File: src/rtl/ucode_issue_ctrl_if.sv
// Issue-slot bundle: IF fetch side, sequencer micro-op side, ID side and status.
interface ucode_issue_ctrl_if;
    logic [31:0] if_instr;
    logic        if_valid;
    logic [31:0] ucode_instr;
    logic        ucode_mux_ctrl;
    logic        ucode_release;
    logic [31:0] id_instr;
    logic        id_valid;
    logic        pc_stall;
    logic        ucode_start;
    logic [31:0] mul_instr;
    logic        ucode_abort;
    logic        busy;
    logic        err_timeout;
    logic        err_spurious;
    logic [15:0] uop_count;

    // Environment side: drives fetch and sequencer inputs, observes the controller.
    modport master (
        output if_instr, if_valid, ucode_instr, ucode_mux_ctrl, ucode_release,
        input  id_instr, id_valid, pc_stall, ucode_start, mul_instr, ucode_abort,
               busy, err_timeout, err_spurious, uop_count
    );

    // Controller side.
    modport slave (
        input  if_instr, if_valid, ucode_instr, ucode_mux_ctrl, ucode_release,
        output id_instr, id_valid, pc_stall, ucode_start, mul_instr, ucode_abort,
               busy, err_timeout, err_spurious, uop_count
    );
endinterface

File: src/rtl/ucode_issue_ctrl.sv
// Issue-slot controller: forwards IF ops to ID, hands MUL-class ops to the microcode
// sequencer, steers its micro-ops into ID, drains, then returns the slot to IF.
module ucode_issue_ctrl #(
    parameter logic [4:0]  MUL_PREFIX   = 5'b10111,
    parameter logic [31:0] NOP_INSTR    = 32'hC800_0000,
    parameter int unsigned DRAIN_CYCLES = 2,
    parameter int unsigned TIMEOUT      = 1024
) (
    input logic               clk,
    input logic               rst,
    ucode_issue_ctrl_if.slave bus
);
    typedef enum logic [1:0] {StIdle, StLaunch, StBusy, StDrain} state_e;

    localparam logic [15:0] WdogLast  = 16'(TIMEOUT - 1);
    localparam logic [3:0]  DrainInit = 4'(DRAIN_CYCLES);

    state_e      r_state, w_state_nxt;
    logic [31:0] r_id_instr, w_id_instr_nxt;
    logic        r_id_valid, w_id_valid_nxt;
    logic [31:0] r_mul_instr, w_mul_instr_nxt;
    logic [15:0] r_uop_count, w_uop_count_nxt;
    logic [15:0] r_wdog, w_wdog_nxt;
    logic [3:0]  r_drain, w_drain_nxt;
    logic        r_err_timeout, w_err_timeout_nxt;
    logic        r_err_spurious, w_err_spurious_nxt;
    logic        w_start;
    logic        w_abort;
    logic        w_is_mul;

    assign w_is_mul = (bus.if_instr[31:27] == MUL_PREFIX);

    // State and registered outputs; async reset returns the slot to IF with a NOP in ID.
    always_ff @(posedge clk or posedge rst) begin
        if (rst) begin
            r_state        <= StIdle;
            r_id_instr     <= NOP_INSTR;
            r_id_valid     <= 1'b0;
            r_mul_instr    <= '0;
            r_uop_count    <= '0;
            r_wdog         <= '0;
            r_drain        <= '0;
            r_err_timeout  <= 1'b0;
            r_err_spurious <= 1'b0;
        end else begin
            r_state        <= w_state_nxt;
            r_id_instr     <= w_id_instr_nxt;
            r_id_valid     <= w_id_valid_nxt;
            r_mul_instr    <= w_mul_instr_nxt;
            r_uop_count    <= w_uop_count_nxt;
            r_wdog         <= w_wdog_nxt;
            r_drain        <= w_drain_nxt;
            r_err_timeout  <= w_err_timeout_nxt;
            r_err_spurious <= w_err_spurious_nxt;
        end
    end

    // Next-state, ID steering and the start/abort strobes.
    always_comb begin
        w_state_nxt       = r_state;
        w_id_instr_nxt    = NOP_INSTR;
        w_id_valid_nxt    = 1'b0;
        w_mul_instr_nxt   = r_mul_instr;
        w_uop_count_nxt   = r_uop_count;
        w_wdog_nxt        = r_wdog;
        w_drain_nxt       = r_drain;
        w_err_timeout_nxt = r_err_timeout;
        // Sequencer activity is only legal while it owns the slot.
        w_err_spurious_nxt = r_err_spurious |
                             ((bus.ucode_mux_ctrl | bus.ucode_release) & (r_state != StBusy));
        w_start = 1'b0;
        w_abort = 1'b0;

        case (r_state)
            StIdle: begin
                if (bus.if_valid) begin
                    if (w_is_mul) begin
                        w_mul_instr_nxt = bus.if_instr;
                        w_uop_count_nxt = '0;
                        w_state_nxt     = StLaunch;
                    end else begin
                        w_id_instr_nxt = bus.if_instr;
                        w_id_valid_nxt = 1'b1;
                    end
                end
            end
            StLaunch: begin
                w_start     = 1'b1;
                w_wdog_nxt  = '0;
                w_state_nxt = StBusy;
            end
            StBusy: begin
                if (bus.ucode_mux_ctrl) begin
                    w_id_instr_nxt = bus.ucode_instr;
                    w_id_valid_nxt = 1'b1;
                    if (r_uop_count != 16'hFFFF) begin
                        w_uop_count_nxt = r_uop_count + 16'd1;
                    end
                end
                w_wdog_nxt = r_wdog + 16'd1;
                // Release wins over a watchdog expiry in the same cycle.
                if (bus.ucode_release) begin
                    w_drain_nxt = DrainInit;
                    w_state_nxt = StDrain;
                end else if (r_wdog == WdogLast) begin
                    w_abort           = 1'b1;
                    w_err_timeout_nxt = 1'b1;
                    w_state_nxt       = StIdle;
                end
            end
            StDrain: begin
                w_drain_nxt = r_drain - 4'd1;
                if (r_drain == 4'd1) begin
                    w_state_nxt = StIdle;
                end
            end
            default: w_state_nxt = StIdle;
        endcase
    end

    assign bus.id_instr     = r_id_instr;
    assign bus.id_valid     = r_id_valid;
    assign bus.mul_instr    = r_mul_instr;
    assign bus.uop_count    = r_uop_count;
    assign bus.err_timeout  = r_err_timeout;
    assign bus.err_spurious = r_err_spurious;
    assign bus.pc_stall     = (r_state != StIdle);
    assign bus.busy         = (r_state != StIdle);
    assign bus.ucode_start  = w_start;
    assign bus.ucode_abort  = w_abort;
endmodule

File: src/flat_wrapper.sv
// flat-port wrapper written by rule: the top's interface ports become plain ports
module ucode_issue_ctrl_flat 
#(
    parameter logic [4:0]  MUL_PREFIX   = 5'b10111,
    parameter logic [31:0] NOP_INSTR    = 32'hC800_0000,
    parameter int unsigned DRAIN_CYCLES = 2,
    parameter int unsigned TIMEOUT      = 1024
)
  (clk, rst, bus_if_instr, bus_if_valid, bus_ucode_instr, bus_ucode_mux_ctrl, bus_ucode_release, bus_id_instr, bus_id_valid, bus_pc_stall, bus_ucode_start, bus_mul_instr, bus_ucode_abort, bus_busy, bus_err_timeout, bus_err_spurious, bus_uop_count);
  ucode_issue_ctrl_if bus_i ();
  input logic clk;
  input logic rst;
  input wire logic [$bits(bus_i.if_instr)-1:0] bus_if_instr;
  input wire logic [$bits(bus_i.if_valid)-1:0] bus_if_valid;
  input wire logic [$bits(bus_i.ucode_instr)-1:0] bus_ucode_instr;
  input wire logic [$bits(bus_i.ucode_mux_ctrl)-1:0] bus_ucode_mux_ctrl;
  input wire logic [$bits(bus_i.ucode_release)-1:0] bus_ucode_release;
  output wire logic [$bits(bus_i.id_instr)-1:0] bus_id_instr;
  output wire logic [$bits(bus_i.id_valid)-1:0] bus_id_valid;
  output wire logic [$bits(bus_i.pc_stall)-1:0] bus_pc_stall;
  output wire logic [$bits(bus_i.ucode_start)-1:0] bus_ucode_start;
  output wire logic [$bits(bus_i.mul_instr)-1:0] bus_mul_instr;
  output wire logic [$bits(bus_i.ucode_abort)-1:0] bus_ucode_abort;
  output wire logic [$bits(bus_i.busy)-1:0] bus_busy;
  output wire logic [$bits(bus_i.err_timeout)-1:0] bus_err_timeout;
  output wire logic [$bits(bus_i.err_spurious)-1:0] bus_err_spurious;
  output wire logic [$bits(bus_i.uop_count)-1:0] bus_uop_count;
  assign bus_i.if_instr = bus_if_instr;
  assign bus_i.if_valid = bus_if_valid;
  assign bus_i.ucode_instr = bus_ucode_instr;
  assign bus_i.ucode_mux_ctrl = bus_ucode_mux_ctrl;
  assign bus_i.ucode_release = bus_ucode_release;
  assign bus_id_instr = bus_i.id_instr;
  assign bus_id_valid = bus_i.id_valid;
  assign bus_pc_stall = bus_i.pc_stall;
  assign bus_ucode_start = bus_i.ucode_start;
  assign bus_mul_instr = bus_i.mul_instr;
  assign bus_ucode_abort = bus_i.ucode_abort;
  assign bus_busy = bus_i.busy;
  assign bus_err_timeout = bus_i.err_timeout;
  assign bus_err_spurious = bus_i.err_spurious;
  assign bus_uop_count = bus_i.uop_count;
  ucode_issue_ctrl #(.MUL_PREFIX(MUL_PREFIX), .NOP_INSTR(NOP_INSTR), .DRAIN_CYCLES(DRAIN_CYCLES), .TIMEOUT(TIMEOUT)) u_core (.clk(clk), .rst(rst), .bus(bus_i));
endmodule
File: config.mk
export PLATFORM = asap7
export DESIGN_NAME = ucode_issue_ctrl_flat
export DESIGN_NICKNAME = d
export VERILOG_FILES = /design/src/rtl/ucode_issue_ctrl_if.sv /design/src/rtl/ucode_issue_ctrl.sv /design/src/flat_wrapper.sv
export SDC_FILE = /design/constraint.sdc
export NUM_CORES = 1
export LEC_CHECK = 0
export BUFFER_PORTS_ARGS = -buffer_cell BUFx2_ASAP7_75t_R
export CORE_MARGIN = 1
export CORE_UTILIZATION = 40
export CORNER = TC
export CTS_CLUSTER_DIAMETER = 30
export DETAILED_ROUTE_END_ITERATION = 10
export SYNTH_ARGS = -nofsm -noshare
export SYNTH_HDL_FRONTEND = slang
export SYNTH_SLANG_ARGS = --single-unit
File: constraint.sdc
# times in ps, capacitances in fF
create_clock -name clk -period 500 [get_ports clk]
set_input_delay 0 -clock clk [delete_from_list [all_inputs] [get_ports clk]]
set_output_delay 0 -clock clk [all_outputs]
set_load 2 [all_outputs]
---- After elaboration in Yosys (flattened, before gate mapping) ----
Cells that the tools add are included.
Widths: inputs -> output; s select.
word-level totals
  register bits ........................... 105
  input port bits ......................... 69
cells by class
  bitwise operators ....................... 4
  eq/ne operators ......................... 15
  add/sub/neg operators ................... 3
  reductions and logical operators ........ 10
  multiplexer cells ....................... 26
operators with widths
  cell                   count
  $mux 32                3
  $mux 16                4
  $pmux 16 s2            2
  $pmux 32 s2            1
  $add 16x1->16 const B  2
  $eq 16x10->1 const B   1
  $ne 16x16->1 const B   1
  $mux 2                 5
  $ne 2x2->1 const B     4
  $pmux 2 s4             1
  $pmux 4 s2             1
  $reduce_bool 2->1      4
  $mux 1                 7
  $ne 2x1->1 const B     3
  $reduce_and 3->1       2
  $eq 5x5->1 const B     1
  $reduce_and 5->1       1
  $eq 2x2->1 const B     2
  $eq 4x1->1 const B     1
  $mux 4                 1
  $reduce_and 4->1       1
  $sub 4x1->4 const B    1
  $ne 3x2->1 const B     1
  $eq 2x1->1 const B     1
  other kinds (6)        7

---- Depth between registers and ports, before layout ----
Gate-level depths: netlist of run 1.
  depth after elaboration ................. 4
  depth in mapped cells ................... 8
  depth with buffers taken out ............ 5

---- Worst setup path before layout of run 1 ----
Ideal clock, no wire load.
  path type ............................... reg2reg
  from .................................... register u_core.r_uop_count[1] (netlist: u_core.bus.uop_count[1])
  to ...................................... register u_core.r_uop_count[4] (netlist: u_core.bus.uop_count[4])
  clock period less this slack ............ 333.4 ps
  slack ................................... 166.6 ps
  setup time .............................. 28.3 ps
  path buffers ............................ 2
  arrival ................................. 305.1 ps
  stages on the path, launching flop included .. 8
  required time ........................... 471.7 ps
  cells stage by stage .................... DFFASRHQNx1 > OR5x1 > OR5x1 > BUFx3 > OR2x2 > BUFx6f > OA211x2 > OAI22x1
between the ends
  longest elaborated chain between the ends .. 4
  elaborated cells on any way between the ends .. 7
RTL lines
  what                    line                    text
  start, declared         ucode_issue_ctrl.sv:22  logic [15:0] r_uop_count, w_uop_count_nxt;
  start signal, assigned  ucode_issue_ctrl.sv:50  r_uop_count <= w_uop_count_nxt;
  $add 16x1->16           ucode_issue_ctrl.sv:97  w_uop_count_nxt = r_uop_count + 16'd1;
  $mux 16                 ucode_issue_ctrl.sv:96  if (r_uop_count != 16'hFFFF) begin
  $mux 16                 ucode_issue_ctrl.sv:93  if (bus.ucode_mux_ctrl) begin
  $pmux 16 s2             ucode_issue_ctrl.sv:74  case (r_state)
Several ways; a longest one is shown, not always the timed one. The select of a mux whose other input is x is not followed.
A chain may end at the register's enable or synchronous reset.

---- Worst setup path in the final report of run 1 ----
  from .................................... register u_core.r_state[0]
  to ...................................... register u_core.r_id_instr[10] (netlist: u_core.bus.id_instr[10])
between the ends
  longest elaborated chain between the ends .. 2
  elaborated cells on any way between the ends .. 3
RTL lines
  what                                                  line                    text
  start, declared                                       ucode_issue_ctrl.sv:18  state_e r_state, w_state_nxt;
  start signal, assigned                                ucode_issue_ctrl.sv:36  r_state <= StIdle;
  start signal, assigned                                ucode_issue_ctrl.sv:46  r_state <= w_state_nxt;
  $eq 2x2->1 / $logic_not 2->1 (equally long branches)  ucode_issue_ctrl.sv:74
  $pmux 32 s2 (*)                                       ucode_issue_ctrl.sv:74
  via u_core.w_id_instr_nxt[10]                         ucode_issue_ctrl.sv:19  logic [31:0] r_id_instr, w_id_instr_nxt;
  end signal, assigned                                  ucode_issue_ctrl.sv:47  r_id_instr <= w_id_instr_nxt;
  end, declared                                         ucode_issue_ctrl.sv:19
Mark *: on every way through the listed nets, which the timed path passes. The rest lies on a longest branch.

==> impl_metrics.ini, run 1 <==
[min_path]
hold_class = input pin to register
hold_depth = 5

[synth]
ys_ff_latch = 105
ys_seq_area_share_pct = 54.1
yosysWarnings = 1
synthArstFlopShare_pct = 100
synthesis.area_um2 = 73.5
synthCells = 511
synth_ff_type = DFFASRHQNx1
synth.avg_cell_area_um2 = 0.144
synth_cell_types = 30

[route]
via_count = 6815
dr.first_iter.drc_count = 214
viasPerCell = 6.34
wl_m3_mm = 1.02
wl_per_cell_um = 1.89
wl_m4_um = 201
drt-m2-wl_um = 727
antenna_left = 0
drc = 0
first_pass_iters = 6
drt-total-wl_mm = 2.03

[sta]
tightest_slew_ps = 251
slew_violations = 0
setup-tns-final_ps = 0
period_share_pct = 78.4
maxSlewHeadroom_pct = 21.5
setup_viol = 0
skew_ps = 4.71
timing_hold_violations_final = 0
rsz0062_at_grt = no
finalCriticalPeriod_ps = 392
timing.fmax_ghz = 2.55

[floorplanning]
ioPinCount = 156
die_h_um = 15.6
core_area_um2 = 179
die_area_um2 = 242
die_width_um = 15.6
num_rows = 49
initial_utilization_pct = 41.2

[clocking]
cts_root_buf = BUFx4
insertion_delay_ps = 67
clockBufferDepth = 2
cts.sinks = 105
clk_pin_slew_worst_paths_ps = 31
cts_tree = done
h-tree-depth = 3
cts_resized = 0
numCtsBuffers = 9

[global_routing]
grt_pass1_wl_mm = 3.04
grt_overflow = 0
grt_pass1_vias = 6237
grt_max_degree = 77
grt.total_usage_pct = 9.65

[worst_setup_path]
critical_path_arrival_ps = 443
critPathMaxStageDelay_ps = 114
slowest_stage = DFFASRHQNx1
worstPathRequired_ps = 551
worst-path-buf-inv = 2
cp_num_cells = 6
end_kind = register
cp_top_family = simple AND/OR/NAND/NOR gates
crit_path_start_kind = register
cpMostUsedCell = BUFx2
r2r_cells = 6
crit_type = register to register
path_cells = NAND2x1 -> OR2x2 -> NOR2x1 -> AO32x1 -> BUFx2 -> BUFx2
crit_fanout = 30

[pwr]
p_leak_uw = 0.0769
power.density_mw_per_mm2 = 8780
ir_worst_vdd_mv = 2.39
total_power_uw = 945

[layout]
area.growth.synth_to_final_pct = 46.3
layout.nets = 1041
drive_gt1_share_pct = 47.8
n_antenna_cell = 0
final_cells = 1075

[placement]
place_inst = 841
dp_hpwl_mm = 1.24
portBuffers = 155
routabilityCongestion = 0.558

[outcome]
outcome = finished, final reports clean

[job]
maxCapViolations = 0
-- routing by layer --
| layer | global-route usage, % | up-vias | share of wire, % |
|---|---|---|---|
| M1 | - | 2534 | - |
| M2 | 21.9 | 3684 | 36 |
| M4 | 2.15 | 85 | 9.9 |
| M6 | 0 | 0 | 0 |
| M5 | 3.24 | 0 | 4.0 |
| M3 | 19.9 | 512 | 50 |
| M7 | 0 | - | 0 |
-- stage by stage --
stage,worst slack [ps],util (%),cell area [µm²],hold WS [ps]
6_report,108,60.3,108,3.28
5_1_grt,101,60.3,108,0.00325
4_1_cts,118,58.4,104,-33.5
3_5_place_dp,121,50.4,90.1,25.4
3_3_place_gp,129,50.4,90.1,25.1
2_1_floorplan,96.3,-,78.1,6.63
-- cells in the final DEF (no fill, tap or decap), types with 2 or more instances in the layout --
cell         instances
BUFx2              374
INVx6                2
AND2x2               7
OA22x2               3
OAI21x1              7
OA21x2              33
INVx4                2
AND4x1               4
BUFx3                4
AO32x1              31
INVx1              117
AND5x1               2
AND3x1              16
OR5x1                5
AOI21x1              3
BUFx4                9
OA211x2             12
OAI22x1             12
DFFASRHQNx1        105
INVx3                2
TIEHIx1            105
NOR2x1              10
OR3x1               24
OR2x2               15
OR4x1                4
NAND2x1              6
AO21x1              57
-- registers in the layout, summed over array words and instances (netlist names) --
register	cells
u_core.bus.id_valid	1
u_core.bus.uop_count	16
u_core.bus.err_timeout	1
u_core.r_state	2
u_core.r_wdog	16
u_core.r_drain	4
u_core.bus.err_spurious	1
u_core.bus.mul_instr	32
u_core.bus.id_instr	32
-- path summary, 6_finish.rpt --
check,from,slack [ps],end
setup / recovery,u_core.r_state[0],108,u_core.bus.id_instr[10]
hold / removal,bus_if_instr[3],3,u_core.bus.mul_instr[3]
setup reg to reg,u_core.r_state[0],108,u_core.bus.id_instr[10]
hold reg to reg,u_core.bus.uop_count[11],60,u_core.bus.uop_count[11]
max in group asynchronous,rst,337,u_core.bus.uop_count[13]
min in group asynchronous,rst,9,u_core.bus.id_instr[1]
-- final cells by class --
| type | instances | area [µm²] |
|---|---|---|
| clock buffers | 11 | 1.17 |
| clock inverters | 5 | 0.481 |
| fillers | 928 | 71.0 |
| inverters | 118 | 5.19 |
| multi-input cells | 256 | 26.0 |
| flip-flops and latches | 105 | 39.8 |
| well taps | 98 | 2.86 |
| tie cells | 105 | 4.59 |
| repair buffers | 377 | 27.5 |
-- worst reg2reg max path: stages, from the launching register on --
cell	delay [ps]
DFFASRHQNx1	114
NAND2x1	35
OR2x2	38
NOR2x1	89
AO32x1	63
BUFx2	22
BUFx2	17
-- Yosys cell counts (all sizes together) (7+ instances only) --
master,count,area [µm²]
AND2,7,0.612
AND3,16,1.40
AO21,57,4.99
AO32,31,3.62
BUF,31,2.55
DFFASRHQN,105,39.8
INV,118,5.16
NOR2,10,0.875
OA21,33,3.37
OA211,12,1.40
OAI21,7,0.816
OAI22,12,1.75
OR2,15,1.31
OR3,24,2.10
-- power by group --
group | internal, µW | leakage (µW) | switching, µW | total (µW)
Sequential | 303 | 0.0165 | 38.8 | 342
Combinational | 231 | 0.0584 | 239 | 470
Clock | 47.0 | 0.00197 | 86.1 | 133
Total | 581 | 0.0769 | 364 | 945
-- cells by family after synthesis --
| logic type | count (synthesis) | share of synthesized area (%) |
|---|---|---|
| AO/OA/AOI/OAI | 160 | 23.2 |
| XOR/XNOR | 2 | 0.436 |
| buffers and inverters | 149 | 10.5 |
| flip-flops | 105 | 54.1 |
| other | 1 | 0.0595 |
| AND/OR/NAND/NOR | 94 | 11.7 |
-- repair_timing --
action,4_1_cts,5_1_grt
hold buffers,172,46
setup buffers,0,0
hold endpoints to repair,137,32
Note: power is estimated with default switching activity, not from simulation.
==> inputs of run 2 (changes only) <==
--- a/config.mk
+++ b/config.mk
@@ -11,6 +11,7 @@
 export CORNER = TC
 export CTS_CLUSTER_DIAMETER = 30
 export DETAILED_ROUTE_END_ITERATION = 10
+export PLACE_DENSITY = 0.67
 export SYNTH_ARGS = -nofsm -noshare
 export SYNTH_HDL_FRONTEND = slang
 export SYNTH_SLANG_ARGS = --single-unit
==> constraint.sdc (replaced) <==
# times in ps, capacitances in fF
create_clock -name clk -period 320 [get_ports clk]
set_input_delay 0 -clock clk [delete_from_list [all_inputs] [get_ports clk]]
set_output_delay 0 -clock clk [all_outputs]
set_load 2 [all_outputs]
==> impl_metrics.ini, run 2 (synthesis results as in run 1) <==
[pwr]
clkPwrFrac_pct = 13.7
ir_worst_vdd_mv = 4.34
swShare_pct = 38.3
p_switching_uw = 580
p_comb_share_pct = 52.0
power.density_mw_per_mm2 = 13700
p_leak_uw = 0.0819
p_int_uw = 936
seqPwrFrac_pct = 34.3

[global_routing]
grt_pass1_vias = 6402
grt_pass1_wl_mm = 3.17
grt_max_degree = 55
grt.total_usage_pct = 9.98
grt_overflow = 0

[min_path]
hold_class = input pin to asynchronous set/reset pin

[floorplanning]
die_area_um2 = 242
num_rows = 49
die_h_um = 15.6
core_area_um2 = 179
initial_utilization_pct = 41.2
ioPinCount = 156
die_width_um = 15.6

[worst_setup_path]
cp-endpoint = u_core.bus.id_instr[24]
worstPathRequired_ps = 370
r2r_start = u_core.r_state[0]
r2r_cells = 8
critical_path_arrival_ps = 356
crit_fanout = 30
crit_type = register to register
r2r-end = u_core.bus.id_instr[24]
crit_path_start_kind = register
end_kind = register
cp-startpoint = u_core.r_state[0]
ff2ff_setup_slack_ps = 15

[clocking]
numCtsBuffers = 9
insertion_delay_ps = 67
cts.sinks = 105
h-tree-depth = 3
clk_pin_slew_worst_paths_ps = 30
cts_tree = done
clockBufferDepth = 2
cts_root_buf = BUFx4

[sta]
setup_ws_ps = 14.8
setup_viol = 0
skew_ps = 4.54
rsz0062_at_grt = no
maxSlewHeadroom_pct = 63.1
finalCriticalPeriod_ps = 305
period_share_pct = 95.4
slew_violations = 0
timing.fmax_ghz = 3.28
tightest_slew_ps = 118
timing_hold_violations_final = 0
hold_slack_ps = 2.95

[route]
wl_m3_mm = 1.08
viasPerCell = 6.34
wl_per_cell_um = 1.89
drc = 0
antenna_left = 0
top_layer = M5
dr.first_iter.drc_count = 171
via_count = 7014
drt-total-wl_mm = 2.09
drt-m2-wl_um = 689
wl_m4_um = 222
first_pass_iters = 4

[placement]
place_area_um2 = 92.1
dp_hpwl_mm = 1.27
place_inst = 863
routabilityCongestion = 0.555
dp_slack_ps = 25.8
portBuffers = 155

[layout]
final_cells = 1106
drive_gt1_share_pct = 49.5
fin_area_um2 = 111
final_util_pct = 62.0
area.growth.synth_to_final_pct = 50.5
n_antenna_cell = 0
filler_cell_count = 843
layout_commonest_cell = BUFx2
layout.nets = 1072
final_cell_mix = BUFx2 (381), INVx1 (117), DFFASRHQNx1 (105), TIEHIx1 (105), AO21x1 (57)

[outcome]
outcome = finished, final reports clean

[job]
maxCapViolations = 0
-- run 2: changes by cell type in the layout (fill, tap and decap cells not counted), sizes merged --
| cell | delta |
|---|---|
| BUF | +31 |
| CKINVDC | +1 |
| INV | -1 |
-- run 2: metrics by stage --
| step | TNS, ps | total power (µW) |
|---|---|---|
| 5_1_grt | 0 | 1570 |
| 2_1_floorplan | -39.1 | 1010 |
| 6_report | 0 | 1520 |
| 3_3_place_gp | 0 | 1200 |
| 4_1_cts | 0 | 1490 |
| 3_5_place_dp | 0 | 1210 |
-- run 2: worst min-delay path by stage --
stage / end / cells past startpoint / slack (ps) / start
detailed placement: u_core.bus.id_instr[19] / 2 / 25 / bus_if_instr[19]
global route: u_core.bus.mul_instr[19] / 5 / 0.5 / bus_if_instr[19]
finish: u_core.bus.mul_instr[8] / 5 / 3 / rst
CTS: u_core.bus.id_instr[2] / 3 / -34 / bus_ucode_instr[2]
floorplan: u_core.bus.id_instr[0] / 1 / 7 / bus_if_instr[0]
global placement: u_core.bus.id_instr[19] / 2 / 25 / bus_if_instr[19]
-- run 2: cell type report --
type                       count  area, µm²  share of cell area (%)
tap                           98       2.86                    2.58
inverter                     118       5.19                    4.69
clock buffer                  11       1.20                    1.08
sequential                   105       39.8                    36.0
tie                          105       4.59                    4.15
multi-input combinational    256       26.1                    23.5
clock inverter                 5      0.656                   0.593
timing repair buffer         408       30.3                    27.4
-- run 2: metal layers --
| layer | up-vias | global-route usage (%) |
|---|---|---|
| M2 | 3715 | 22.1 |
| M6 | 0 | 0 |
| M1 | 2596 | - |
| M4 | 97 | 2.10 |
| M7 | - | 0 |
| M3 | 606 | 20.8 |
| M5 | 0 | 3.73 |
-- run 2: power by group through the flow --
stage / logic [µW] / clock network [µW] / registers (µW)
after floorplan: 476 / 0 / 532
after global placement: 671 / 0 / 528
after detailed placement: 677 / 0 / 530
after CTS: 755 / 212 / 519
after global routing: 822 / 222 / 526
final: 788 / 208 / 520
-- run 2: what timing repair did --
item,4_1_cts,5_1_grt
gates resized for setup,0,3
setup buffers,0,2
endpoints found under the hold margin,118,23
hold buffers,177,48
setup endpoints to repair,0,4
-- run 2: critical path: stages, from the launching register on --
cell         delay [ps]
DFFASRHQNx1          65
BUFx3                38
NAND2x1              20
OR2x2                32
NOR2x1               13
BUFx4f               33
AO32x1               39
BUFx2                20
BUFx2                17
==> inputs of run 3 (changes only) <==
--- a/config.mk
+++ b/config.mk
@@ -12,6 +12,7 @@
 export CTS_CLUSTER_DIAMETER = 30
 export DETAILED_ROUTE_END_ITERATION = 10
 export PLACE_DENSITY = 0.67
+export SETUP_SLACK_MARGIN = 50.0
 export SYNTH_ARGS = -nofsm -noshare
 export SYNTH_HDL_FRONTEND = slang
 export SYNTH_SLANG_ARGS = --single-unit
==> impl_metrics.ini, run 3 (synthesis results as in run 1) <==
[route]
wl_per_cell_um = 1.96
drc = 0
first_pass_iters = 4
via_count = 7179
dr.first_iter.drc_count = 190
antenna_left = 0
viasPerCell = 6.37
drt-total-wl_mm = 2.21

[global_routing]
grt_pass1_vias = 6530
grt_use_m4_pct = 2.12
grt.total_usage_pct = 10.4
grt_overflow = 0
grt_max_degree = 60
use_m2_pct = 22.4
grt_busiest_layer = M3
grt_pass1_wl_mm = 3.28
m3_usage_pct = 22.7

[clocking]
clk_pin_slew_worst_paths_ps = 29
cts_tree = done
numCtsBuffers = 9
h-tree-depth = 3
clockBufferDepth = 2
insertion_delay_ps = 67
cts.sinks = 105
cts_root_buf = BUFx4

[worst_setup_path]
crit_fanout = 3
r2r_start = u_core.r_wdog[5]
r2r_cells = 5
cp-endpoint = bus_ucode_abort
end_kind = output pin
cp-startpoint = u_core.r_wdog[15]
r2r-end = u_core.r_wdog[12]
ff2ff_setup_slack_ps = 32
critical_path_arrival_ps = 290
crit_type = register to output pin
crit_path_start_kind = register
worstPathRequired_ps = 320

[pwr]
total_power_uw = 1510
power.density_mw_per_mm2 = 13300
p_leak_uw = 0.0861
ir_worst_vdd_mv = 4.00

[layout]
final_cells = 1127
layout.nets = 1093
n_antenna_cell = 0
area.growth.synth_to_final_pct = 53.7
filler_cell_count = 869
drive_gt1_share_pct = 50.9
final_cell_mix = BUFx2 (384), INVx1 (116), DFFASRHQNx1 (105), TIEHIx1 (105), AO21x1 (57)
layout_commonest_cell = BUFx2

[sta]
period_share_pct = 90.6
setup_ws_ps = 30.0
rsz0062_at_grt = yes
timing.fmax_ghz = 3.45
finalCriticalPeriod_ps = 290
setup_viol = 0
timing_hold_violations_final = 0
maxSlewHeadroom_pct = 36.0
slew_violations = 0
tightest_slew_ps = 205
skew_ps = 4.28

[floorplanning]
num_rows = 49
initial_utilization_pct = 41.2
die_area_um2 = 242
core_area_um2 = 179
die_h_um = 15.6
ioPinCount = 156
die_width_um = 15.6

[outcome]
outcome = finished, final reports clean

[placement]
dp_hpwl_mm = 1.29
portBuffers = 155
dp_slack_ps = 19.6
routabilityCongestion = 0.551
place_inst = 861

[job]
maxCapViolations = 0

[min_path]
hold_class = input pin to register
-- run 3: critical path, cell delays in order (launching register included) --
cell and delay (ps):
DFFASRHQNx1 69, AND4x1 35, AND5x1 41, AND4x2 38, AND2x2 23, BUFx6f 16
-- run 3: worst min-delay path by stage --
stage                             start                 endpoint  slack, ps  depth (start not counted)
detailed placement     bus_if_instr[10]  u_core.bus.id_instr[10]         25                          2
finish                     bus_if_valid        u_core.r_state[0]          3                          4
CTS                    bus_if_instr[28]  u_core.bus.id_instr[28]        -49                          2
global route        bus_ucode_instr[26]  u_core.bus.id_instr[26]       0.04                          5
floorplan               bus_if_instr[0]   u_core.bus.id_instr[0]          7                          1
global placement        bus_if_instr[4]   u_core.bus.id_instr[4]         25                          2
-- run 3: what timing repair did --
action                                  4_1_cts  5_1_grt
cloned                                        1        0
pin swaps                                    11        7
hold buffers                                179       50
setup buffers                                15        5
gates resized for setup                      17        4
hold endpoints to repair                    113       32
endpoints found under the setup margin       56       71
-- run 3: stage by stage --
step / hold WS, ps / utilization, % / TNS, ps / cell area, µm²
after floorplan: 6.63 / - / -38.7 / 78.2
after global placement: 25.1 / 51.5 / 0 / 92.0
after detailed placement: 25.3 / 51.5 / 0 / 92.0
after CTS: -48.5 / 60.9 / 0 / 109
after global routing: 0.0361 / 63.3 / 0 / 113
final: 2.74 / 63.3 / 0 / 113
-- run 3: final cells by class --
type	count	area (µm²)	area share, %
well taps	98	2.86	2.53
clock buffers	13	1.55	1.37
tie cells	105	4.59	4.06
clock inverters	3	0.262	0.232
flip-flops and latches	105	39.8	35.2
multi-input cells	256	26.3	23.2
inverters	118	5.21	4.60
repair buffers	429	32.5	28.8
-- run 3: where the power goes --
part	switching, µW	total [µW]	internal, µW
clock network	128	221	92.7
logic	399	766	367
registers	47.2	520	473
-- run 3: layer usage --
layer	up-vias	share of wire [%]	wire length, µm
M7	-	0	0
M6	0	0	0
M5	0	4.6	102
M4	101	11	233
M3	626	53	1160
M2	3814	32	709
M1	2638	-	-
